### src/rtl/piso_serializer_if.sv
// Handshake bundle for the PISO serializer: word-side valid/ready/data in,
// bit-side valid/ready/out/last plus a busy flag.
// The slave modport is the serializer's view; master is its environment's.
interface piso_serializer_if #(
  parameter int N = 8
) ();
  logic         in_valid;
  logic         in_ready;
  logic [N-1:0] in_data;
  logic         ser_valid;
  logic         ser_ready;
  logic         ser_out;
  logic         ser_last;
  logic         busy;

  modport master (
    output in_valid, in_data, ser_ready,
    input  in_ready, ser_valid, ser_out, ser_last, busy
  );

  modport slave (
    input  in_valid, in_data, ser_ready,
    output in_ready, ser_valid, ser_out, ser_last, busy
  );
endinterface

### src/rtl/piso_serializer.sv
// Parallel-in, serial-out serializer. Takes an N-bit word on a valid/ready
// handshake and emits it one bit per cycle on a valid/ready serial port,
// MSB-first or LSB-first. A new word may be accepted on the same edge that
// ends the last bit of the current one, so consecutive words stream gap-free.
module piso_serializer #(
  parameter int N         = 8,
  parameter bit MSB_FIRST = 1'b1
) (
  input  logic               clk,
  input  logic               rst,
  piso_serializer_if.slave   bus
);

  localparam int             CW       = $clog2(N);
  localparam logic [CW-1:0]  CNT_LAST = CW'(N - 1);
  localparam int             OUT_BIT  = MSB_FIRST ? N - 1 : 0;

  typedef enum logic {
    IDLE  = 1'b0,
    SHIFT = 1'b1
  } state_t;

  state_t        state_reg;
  logic [N-1:0]  sh_reg;
  logic [N-1:0]  sh_next;
  logic [CW-1:0] cnt_reg;

  logic at_last;
  logic accept;
  logic xfer;

  // The word in flight is on its final bit.
  assign at_last = (state_reg == SHIFT) && (cnt_reg == CNT_LAST);

  // Ready when empty, or when the final bit is leaving this very edge.
  // Held low during reset so a word offered alongside reset is never taken.
  assign bus.in_ready = !rst && ((state_reg == IDLE) || (at_last && bus.ser_ready));

  assign accept = bus.in_valid && bus.in_ready;
  assign xfer   = (state_reg == SHIFT) && bus.ser_ready;

  // One-position shift toward the output end, zero-filled at the far end.
  for (genvar gi = 0; gi < N; gi++) begin : g_shift
    if (MSB_FIRST) begin : g_msb
      if (gi == 0) begin : g_fill
        assign sh_next[gi] = 1'b0;
      end else begin : g_move
        assign sh_next[gi] = sh_reg[gi-1];
      end
    end else begin : g_lsb
      if (gi == N - 1) begin : g_fill
        assign sh_next[gi] = 1'b0;
      end else begin : g_move
        assign sh_next[gi] = sh_reg[gi+1];
      end
    end
  end

  // Control FSM and shift register. A new accept overrides the retirement of
  // the word finishing on the same edge, which keeps the stream contiguous.
  always_ff @(posedge clk) begin
    if (rst) begin
      state_reg <= IDLE;
      sh_reg    <= '0;
      cnt_reg   <= '0;
    end else if (accept) begin
      state_reg <= SHIFT;
      sh_reg    <= bus.in_data;
      cnt_reg   <= '0;
    end else if (xfer) begin
      if (cnt_reg != CNT_LAST) begin
        cnt_reg <= cnt_reg + CW'(1);
        sh_reg  <= sh_next;
      end else begin
        state_reg <= IDLE;
      end
    end
  end

  // All serial-side outputs come straight from registered state, so they are
  // stable across a stall; the data bit is forced to 0 whenever idle.
  assign bus.ser_valid = (state_reg == SHIFT);
  assign bus.busy      = (state_reg == SHIFT);
  assign bus.ser_last  = at_last;
  assign bus.ser_out   = (state_reg == SHIFT) && sh_reg[OUT_BIT];

endmodule

### src/flat_wrapper.sv
// flat-port wrapper written by rule: the top's interface ports become plain ports
module piso_serializer_flat 
#(
  parameter int N         = 8,
  parameter bit MSB_FIRST = 1'b1
)
  (clk, rst, bus_in_valid, bus_in_data, bus_ser_ready, bus_in_ready, bus_ser_valid, bus_ser_out, bus_ser_last, bus_busy);
  piso_serializer_if #(.N(N)) bus_i ();
  input  logic clk;
  input  logic rst;
  input wire logic [$bits(bus_i.in_valid)-1:0] bus_in_valid;
  input wire logic [$bits(bus_i.in_data)-1:0] bus_in_data;
  input wire logic [$bits(bus_i.ser_ready)-1:0] bus_ser_ready;
  output wire logic [$bits(bus_i.in_ready)-1:0] bus_in_ready;
  output wire logic [$bits(bus_i.ser_valid)-1:0] bus_ser_valid;
  output wire logic [$bits(bus_i.ser_out)-1:0] bus_ser_out;
  output wire logic [$bits(bus_i.ser_last)-1:0] bus_ser_last;
  output wire logic [$bits(bus_i.busy)-1:0] bus_busy;
  assign bus_i.in_valid = bus_in_valid;
  assign bus_i.in_data = bus_in_data;
  assign bus_i.ser_ready = bus_ser_ready;
  assign bus_in_ready = bus_i.in_ready;
  assign bus_ser_valid = bus_i.ser_valid;
  assign bus_ser_out = bus_i.ser_out;
  assign bus_ser_last = bus_i.ser_last;
  assign bus_busy = bus_i.busy;
  piso_serializer #(.N(N), .MSB_FIRST(MSB_FIRST)) u_core (.clk(clk), .rst(rst), .bus(bus_i));
endmodule
### config.mk
export PLATFORM = asap7
export DESIGN_NAME = piso_serializer_flat
export DESIGN_NICKNAME = d
export VERILOG_FILES = /design/src/rtl/piso_serializer_if.sv /design/src/rtl/piso_serializer.sv /design/src/flat_wrapper.sv
export SDC_FILE = /design/constraint.sdc
export NUM_CORES = 1
export LEC_CHECK = 0
export ABC_AREA = 1
export BUFFER_PORTS_ARGS = -buffer_cell BUFx2_ASAP7_75t_R
export CAP_MARGIN = 20
export CORE_MARGIN = 0.75
export CORE_UTILIZATION = 35
export CORNER = BC
export CTS_CLUSTER_SIZE = 20
export DETAILED_ROUTE_END_ITERATION = 7
export HOLD_SLACK_MARGIN = 8.0
export PLACE_DENSITY = 0.68
export RECOVER_POWER = 100
export SLEW_MARGIN = 0
export SYNTH_ARGS = -nofsm -noshare
export SYNTH_HDL_FRONTEND = slang
export SYNTH_SLANG_ARGS = --single-unit
### constraint.sdc
# times in ps, capacitances in fF
create_clock -name clk -period 255 [get_ports clk]
set_input_delay 38.25 -clock clk [delete_from_list [all_inputs] [get_ports clk]]
set_output_delay 38.25 -clock clk [all_outputs]
set_load 2 [all_outputs]
==> results of run 1 <==
power by group:
part / switching [mW] / internal [mW]
Combinational: 0.0269 / 0.0150
Sequential: 0.00277 / 0.0758
Clock: 0.0258 / 0.0253
cell type report:
| type | count | share of cell area |
|---|---|---|
| multi-input cells | 66 | 0.5040 |
| clock buffers | 4 | 0.02282 |
| flip-flops and latches | 12 | 0.2381 |
| inverters | 22 | 0.06647 |
| well taps | 42 | 0.08333 |
| repair buffers | 17 | 0.08532 |
metal layers:
layer,GRT usage,vias up
M1,-,356
M2,0.1100,409
M3,0.08894,31
M4,0.02504,3
M5,0.01244,0
M6,0,0
M7,0,-
path summary, 6_finish.rpt:
check,endpoint,cells past startpoint,slack (ps)
worst max-delay path,bus_in_ready,4,40
worst min-delay path,u_core.sh_reg[0]$_SDFFE_PP0P_,3,26
worst max register to register,u_core.sh_reg[0]$_SDFFE_PP0P_,6,58
worst min register to register,u_core.sh_reg[5]$_SDFFE_PP0P_,3,50
worst max-delay path, delay by kind of cell (launching register included):
family	cells	cell delay, ps
AND/OR/NAND/NOR	2	33
AO/OA/AOI/OAI	1	29
buffers and inverters	1	27
flip-flops	1	55
cells by family after synthesis:
family / after synthesis / synth area share
AO/OA/AOI/OAI: 21 / 0.1909
XOR/XNOR: 1 / 0.01281
buffers and inverters: 26 / 0.1246
flip-flops: 12 / 0.2794
AND/OR/NAND/NOR: 44 / 0.3923
synthesized netlist by cell type (2+ instances only):
library cell,instances
AND3x1,2
AO21x1,2
AOI21x1,11
DFFHQNx1,12
INVx1,20
INVx2,2
NAND2x1,23
NAND2x2,3
NAND3x1,8
NOR2x1,2
NOR2x2,2
OAI21x1,8
per-stage QoR:
stage	total power, mW	hold slack, ps	worst slack [ps]	area [sq um]
4_1_cts	0.1731	25.46	36.36	14.77
3_5_place_dp	0.1236	49.57	57.85	14.43
6_report	0.1715	26.06	39.77	14.70
3_3_place_gp	0.1234	49.32	62.68	14.43
5_1_grt	0.1783	25.52	31.70	14.70
2_1_floorplan	0.1179	46.71	89.51	12.52
==> results.cfg, run 1 <==
[logic_synthesis]
synth.distinct_cells = 21
synth_top_area_frac = 0.2794
synth_area_sq_um = 12.52
synth_nets = 116
yosys_register_bits = 12
async_flop_share = 0
synth_area_leaders = DFFHQNx1, NAND2x1, AOI21x1
synth_top_area_cell = DFFHQNx1
synthFlopType = DFFHQNx1
yosysWarnings = 1
synth_cells = 104
syn_avg_cell_area_sq_um = 0.1204
seq_area_frac_synth = 0.2794

[detailed_routing]
wl_m2_microns = 81
wl_m4_microns = 12
post-route-drc-count = 0
wirelength_microns = 182
antenna_left = 0
drtIter0Drc = 7
dr.max_layer_used = M5
wl_m3_microns = 85
wl_per_cell_microns = 1.117
vias = 799
dr.pass1.iters = 2
avgViaCountPerCell = 4.902

[worst_setup_path]
endpoint_kind = output port
cp_max_fo = 8
critical_path_required_ps = 217
slowest_delay_ps = 55
worstSetupPathType = flop to output port
crit_chain = NOR2x2 > NAND2x1 > AOI21x1 > BUFx2
cp-startpoint = u_core.bus.busy$_SDFFE_PP0P_
critPathSlowestCell = DFFHQNx1
arrival_ps = 177
worstReg2RegStart = u_core.bus.busy$_SDFFE_PP0P_
crit_path_start_kind = flop

[power]
p_per_area_nw_per_um2 = 11670
p_leak_nw = 8.151
peakVddDrop_uv = 2062

[timing]
finClkSkew_ps = 1.783
fin_setup_tns_ps = 0
tightest_slew_ps = 75.19
hold_viol_final = 0
slew_viol_final = 0
fmax_mhz = 4646
slew_headroom = 0.7650
setup_viol = 0
finalCritPeriodShare = 0.8440
period_minus_slack_ps = 215.2
rsz0062_at_grt = no

[floorplanning]
core_area_sq_um = 33.68
initial_core_util = 0.3719
die_x_microns = 7.481
dieHeight_microns = 7.481
io_pins = 17
num_rows = 21
dieArea_sq_um = 55.97

[grt]
grt_usage = 0.04822
grt_pass1_vias = 864
grt_max_degree = 12
gr-total-overflow = 0
grt_pass1_wl_microns = 353

[place]
port_buffers = 16
gp_congestion = 0.4815
dp.cells = 159
dp_hpwl_microns = 146.3

[cells_and_area]
fill_cells = 176
multiInputGateArea_sq_um = 7.407
synthToLayoutAreaGrowth_pct = 17.35
layoutNonFillerInstCount = 163
finalNetCount = 134
largest_register_ffs = 8
mostFrequentLayoutCell = NAND2x1
drive_gt1_frac = 0.2397
regArea_sq_um = 3.499
fin_util = 0.4364
final_cell_mix = NAND2x1, INVx1, BUFx2, DFFHQNx1, AOI21x1
n_antenna_cell = 0

[min_path]
hp-start = bus_in_data[0]
hold_class = input pin to flop

[clocking]
cts_resized = 0
postCtsHoldBufs = 0
cts_buffers = 3
cts_tree = done
cts_max_level = 1
postCtsSetupBuffers = 0
clock_sinks = 12
path_clk_slew_ps = 18
root_buffer = BUFx2
clk_latency_ps = 31
max-clock-path-buffers = 2

[job]
maxCapViolations = 0

[run_status]
status = completed
Power figures use the tool's default switching activity.
==> run 2: changes to the inputs <==
--- a/config.mk
+++ b/config.mk
@@ -5,7 +5,7 @@
 export SDC_FILE = /design/constraint.sdc
 export NUM_CORES = 1
 export LEC_CHECK = 0
-export ABC_AREA = 1
+export ABC_AREA = 0
 export BUFFER_PORTS_ARGS = -buffer_cell BUFx2_ASAP7_75t_R
 export CAP_MARGIN = 20
 export CORE_MARGIN = 0.75
@@ -14,7 +14,7 @@
 export CTS_CLUSTER_SIZE = 20
 export DETAILED_ROUTE_END_ITERATION = 7
 export HOLD_SLACK_MARGIN = 8.0
-export PLACE_DENSITY = 0.68
+export PLACE_DENSITY = 0.69
 export RECOVER_POWER = 100
 export SLEW_MARGIN = 0
 export SYNTH_ARGS = -nofsm -noshare
==> constraint.sdc (replaced) <==
# times in ps, capacitances in fF
create_clock -name clk -period 220 [get_ports clk]
set_input_delay 33 -clock clk [delete_from_list [all_inputs] [get_ports clk]]
set_output_delay 33 -clock clk [all_outputs]
set_load 2 [all_outputs]
==> run 2 against run 1 <==
Critical path depth did not move. Global-route usage shrank 0.12 points. Flip-flop and latch count unchanged. Synthesized cell count shrank 26%. Utilization down 1.8 points. Die area down 13%. Highest routed layer unchanged.
==> results.cfg, run 2 <==
[run_status]
status = completed

[clocking]
cts_tree = done
postCtsSetupBuffers = 0
path_clk_slew_ps = 18
cts_buffers = 3
cts_resized = 0
cts_max_level = 1
max-clock-path-buffers = 2
root_buffer = BUFx2
clock_sinks = 12
clk_latency_ps = 30
postCtsHoldBufs = 0

[cells_and_area]
synthToLayoutAreaGrowth_pct = 17.17
finalNetCount = 102
largest_register_ffs = 8
drive_gt1_frac = 0.5169
final_cell_mix = BUFx2, OA21x2, DFFHQNx1, AND3x1
fill_cells = 163
mostFrequentLayoutCell = BUFx2
n_antenna_cell = 0

[logic_synthesis]
yosys_register_bits = 12
syn_avg_cell_area_sq_um = 0.1367
synth_top_area_frac = 0.3324
synth.distinct_cells = 20
synth_area_sq_um = 10.53
synthTopCellsByCount = DFFHQNx1, OA21x2, AND3x1
synth_area_leaders = DFFHQNx1, AOI221x1, OA21x2
synth_cells = 77
yosysWarnings = 1
synth_top_area_cell = DFFHQNx1
async_flop_share = 0
synth_nets = 89
seq_area_frac_synth = 0.3324
synthFlopType = DFFHQNx1

[place]
port_buffers = 16
dp_hpwl_microns = 129.1
gp_congestion = 0.4591

[worst_setup_path]
rrSetupSlack_ps = 43
endpoint_kind = output port
worstSetupPathType = flop to output port
crit_path_start_kind = flop
critical_path_required_ps = 187
arrival_ps = 170
cp_max_fo = 6

[grt]
grt_pass1_wl_microns = 302
grt_pass1_vias = 746
grt_usage = 0.04700
gr-total-overflow = 0
grt_max_degree = 18

[detailed_routing]
wirelength_microns = 169
drtIter0Drc = 21
post-route-drc-count = 0
wl_m3_microns = 85
dr.pass1.iters = 2
avgViaCountPerCell = 5.574
wl_per_cell_microns = 1.310
wl_m2_microns = 69
vias = 719
antenna_left = 0
wl_m4_microns = 10

[floorplanning]
num_rows = 20
io_pins = 17
die_x_microns = 6.984
core_area_sq_um = 29.45
initial_core_util = 0.3574
dieHeight_microns = 6.984
dieArea_sq_um = 48.78

[job]
maxCapViolations = 0

[timing]
rsz0062_at_grt = no
fin_setup_tns_ps = 0
finalCritPeriodShare = 0.9227
period_minus_slack_ps = 203.0
slew_headroom = 0.8114
slew_viol_final = 0
finClkSkew_ps = 1.860
hold_viol_final = 0
fmax_mhz = 4926
tightest_slew_ps = 60.36
setup_viol = 0

[power]
peakVddDrop_uv = 4638
p_leak_nw = 6.597
p_per_area_nw_per_um2 = 15300
power.total_mw = 0.1887

[min_path]
hold_class = input pin to flop
==> run 2: per-stage QoR <==
step           area [sq um]  setup WS [ps]  instances  hold WS (ps)    util
6_report              12.33          17.01        129         25.15  0.4188
4_1_cts               12.36          16.08        129         25.05  0.4198
2_1_floorplan         10.53          51.08         77         47.68       -
3_3_place_gp          12.03          44.67        125         52.13  0.4084
5_1_grt               12.33          11.04        129         24.13  0.4188
3_5_place_dp          12.03          40.62        125         54.54  0.4084
==> run 2: power breakdown <==
part	switching (mW)	total [mW]	internal (mW)
registers	0.00375	0.0920	0.0883
clock network	0.0288	0.0580	0.0293
logic	0.0190	0.0386	0.0196
==> run 2: final timing paths <==
| check | start | to | depth (start not counted) |
|---|---|---|---|
| setup / recovery | u_core.cnt_reg[1]$_SDFFE_PP0P_ | bus_in_ready | 4 |
| hold / removal | bus_in_data[5] | u_core.sh_reg[5]$_SDFFE_PP0P_ | 3 |
| setup reg to reg | u_core.cnt_reg[1]$_SDFFE_PP0P_ | u_core.sh_reg[0]$_SDFFE_PP0P_ | 4 |
| hold reg to reg | u_core.cnt_reg[1]$_SDFFE_PP0P_ | u_core.cnt_reg[1]$_SDFFE_PP0P_ | 2 |
==> run 2: cell families after synthesis <==
logic type | after synthesis | share of synthesized area
AO/OA/AOI/OAI | 23 | 0.2936
AND/OR/NAND/NOR | 26 | 0.2535
buffers and inverters | 16 | 0.1205
flip-flops | 12 | 0.3324
==> run 2: worst max-delay path, stage by stage, from the launching register on <==
cell and delay, ps:
DFFHQNx1 56, NOR3x1 19, AO21x1 28, AND2x2 20, BUFx2 15
==> run 2: layer usage <==
| metal | GRT usage | share of wire | vias up |
|---|---|---|---|
| M7 | 0 | 0 | - |
| M6 | 0 | 0 | 0 |
| M5 | 0.01493 | 0.024 | 0 |
| M4 | 0.01866 | 0.059 | 11 |
| M3 | 0.09121 | 0.50 | 32 |
| M2 | 0.1049 | 0.41 | 370 |
| M1 | - | - | 306 |
==> run 2: cell type report <==
cell class              instances  area, sq um  area share
well taps                      40        1.166     0.09456
clock buffers                   4       0.3353     0.02719
flip-flops and latches         12        3.499      0.2837
multi-input cells              49        5.745      0.4657
inverters                       6       0.2624     0.02128
repair buffers                 18        1.327      0.1076
==> run 3: changes to the inputs <==
--- a/config.mk
+++ b/config.mk
@@ -8,15 +8,14 @@
 export ABC_AREA = 0
 export BUFFER_PORTS_ARGS = -buffer_cell BUFx2_ASAP7_75t_R
 export CAP_MARGIN = 20
-export CORE_MARGIN = 0.75
-export CORE_UTILIZATION = 35
+export CORE_MARGIN = 1.2
+export CORE_UTILIZATION = 53
 export CORNER = BC
 export CTS_CLUSTER_SIZE = 20
 export DETAILED_ROUTE_END_ITERATION = 7
 export HOLD_SLACK_MARGIN = 8.0
-export PLACE_DENSITY = 0.69
+export PLACE_DENSITY = 0.9
 export RECOVER_POWER = 100
-export SLEW_MARGIN = 0
 export SYNTH_ARGS = -nofsm -noshare
 export SYNTH_HDL_FRONTEND = slang
 export SYNTH_SLANG_ARGS = --single-unit
==> run 3 against run 2 <==
Clock skew decreased by 0.20 ps. Register-to-register slack got worse by 2 ps. Critical path depth unchanged. Clock power decreased by 22%. Cell count decreased by 8.5%. First-iteration DRC count increased by 29%. Fmax decreased by 1.1%. Global-route usage increased by 0.22 points. Combinational power about the same. Setup slack got worse by 2.3 ps. Cell area decreased by 3.3%. Largest power group unchanged.
==> results.cfg, run 3 (synthesis gave the netlist of run 2 again) <==
[run_status]
status = completed

[worst_setup_path]
critical_path_required_ps = 187
crit_chain = NOR3x1 > AO21x1 > AND2x2 > BUFx2
cp_max_fo = 7
endpoint_kind = output port
slowest_delay_ps = 54
critPathSlowestCell = DFFHQNx2
worstSetupPathType = flop to output port
crit_path_start_kind = flop
arrival_ps = 172

[grt]
grt_max_degree = 18
grt_pass1_wl_microns = 292
grt_pass1_vias = 712
gr-total-overflow = 0
grt_usage = 0.04917

[place]
dp_hpwl_microns = 134.1
gp_congestion = 0.4549
dp.cells = 115
port_buffers = 16

[timing]
fin_setup_tns_ps = 0
fmax_mhz = 4872
slew_viol_final = 0
period_minus_slack_ps = 205.3
slew_headroom = 0.8118
hold_viol_final = 0
rsz0062_at_grt = no
tightest_slew_ps = 60.23
setup_viol = 0
finClkSkew_ps = 1.665
finalCritPeriodShare = 0.9330

[floorplanning]
dieArea_sq_um = 47.00
initial_core_util = 0.5942
dieHeight_microns = 6.856
io_pins = 17
core_area_sq_um = 17.71
die_x_microns = 6.856
num_rows = 15

[clocking]
root_buffer = BUFx2
postCtsHoldBufs = 0
cts_max_level = 1
cts_buffers = 3
clk_latency_ps = 30
clock_sinks = 12
cts_resized = 0
postCtsSetupBuffers = 0
cts_tree = done
path_clk_slew_ps = 16
max-clock-path-buffers = 2

[cells_and_area]
drive_gt1_frac = 0.5227
regArea_sq_um = 3.514
largest_register_ffs = 8
synthToLayoutAreaGrowth_pct = 13.29
fin_util = 0.6733
multiInputGateArea_sq_um = 5.745
mostFrequentLayoutCell = BUFx2
n_antenna_cell = 0
layoutNonFillerInstCount = 118
finalNetCount = 102
final_cell_mix = BUFx2, OA21x2, DFFHQNx1, AND3x1
fill_cells = 104

[power]
power.total_mw = 0.1764
p_leak_nw = 6.474
peakVddDrop_uv = 4328
p_per_area_nw_per_um2 = 14790

[min_path]
hold_class = input pin to flop

[detailed_routing]
wl_per_cell_microns = 1.517
antenna_left = 0
drtIter0Drc = 27
avgViaCountPerCell = 6.424
vias = 758
wirelength_microns = 179
dr.pass1.iters = 2
post-route-drc-count = 0

[job]
maxCapViolations = 0
## run 3: worst max-delay path, delay by kind of cell (launching register included)
| family | cells | cell delay (ps) |
|---|---|---|
| AND/OR/NAND/NOR | 2 | 42 |
| buffers and inverters | 1 | 15 |
| AO/OA/AOI/OAI | 1 | 30 |
| flip-flops | 1 | 54 |
## run 3: power by group
part | total [mW] | internal (mW) | leakage [nW] | switching, mW
combinational | 0.0384 | 0.0196 | 4.35 | 0.0188
clock | 0.0451 | 0.0185 | 0.130 | 0.0267
sequential | 0.0928 | 0.0885 | 1.99 | 0.00429
## run 3: per-stage QoR
stage	hold WS, ps	worst slack, ps	instance area [sq um]
finish	26.11	14.73	11.93
detailed placement	54.46	31.68	11.74
global route	25.51	5.572	11.93
CTS	26.15	5.615	11.96
global placement	53.88	35.36	11.74
floorplan	47.68	51.08	10.53
## run 3: final timing paths
| check | from | depth (start not counted) | slack [ps] | to |
|---|---|---|---|---|
| setup / recovery | u_core.cnt_reg[0]$_SDFFE_PP0P_ | 4 | 15 | bus_in_ready |
| hold / removal | bus_in_data[1] | 3 | 26 | u_core.sh_reg[1]$_SDFFE_PP0P_ |
| setup reg to reg | u_core.cnt_reg[0]$_SDFFE_PP0P_ | 4 | 41 | u_core.sh_reg[0]$_SDFFE_PP0P_ |
| hold reg to reg | u_core.sh_reg[6]$_SDFFE_PP0P_ | 2 | 55 | u_core.sh_reg[6]$_SDFFE_PP0P_ |
## run 3: layer usage
metal	track usage	routed length (microns)	vias up
M4	0.01627	17	11
M2	0.09863	70	396
M3	0.08990	81	46
M1	-	-	305
M7	0	0	-
M6	0	0	0
M5	0.03775	10	0
## run 3: layout make-up
class	count	area share
Clock buffer	3	0.01834
Timing Repair Buffer	18	0.1100
Sequential cell	12	0.2946
Multi-Input combinational cell	49	0.4817
Tap cell	30	0.07335
Inverter	6	0.02200
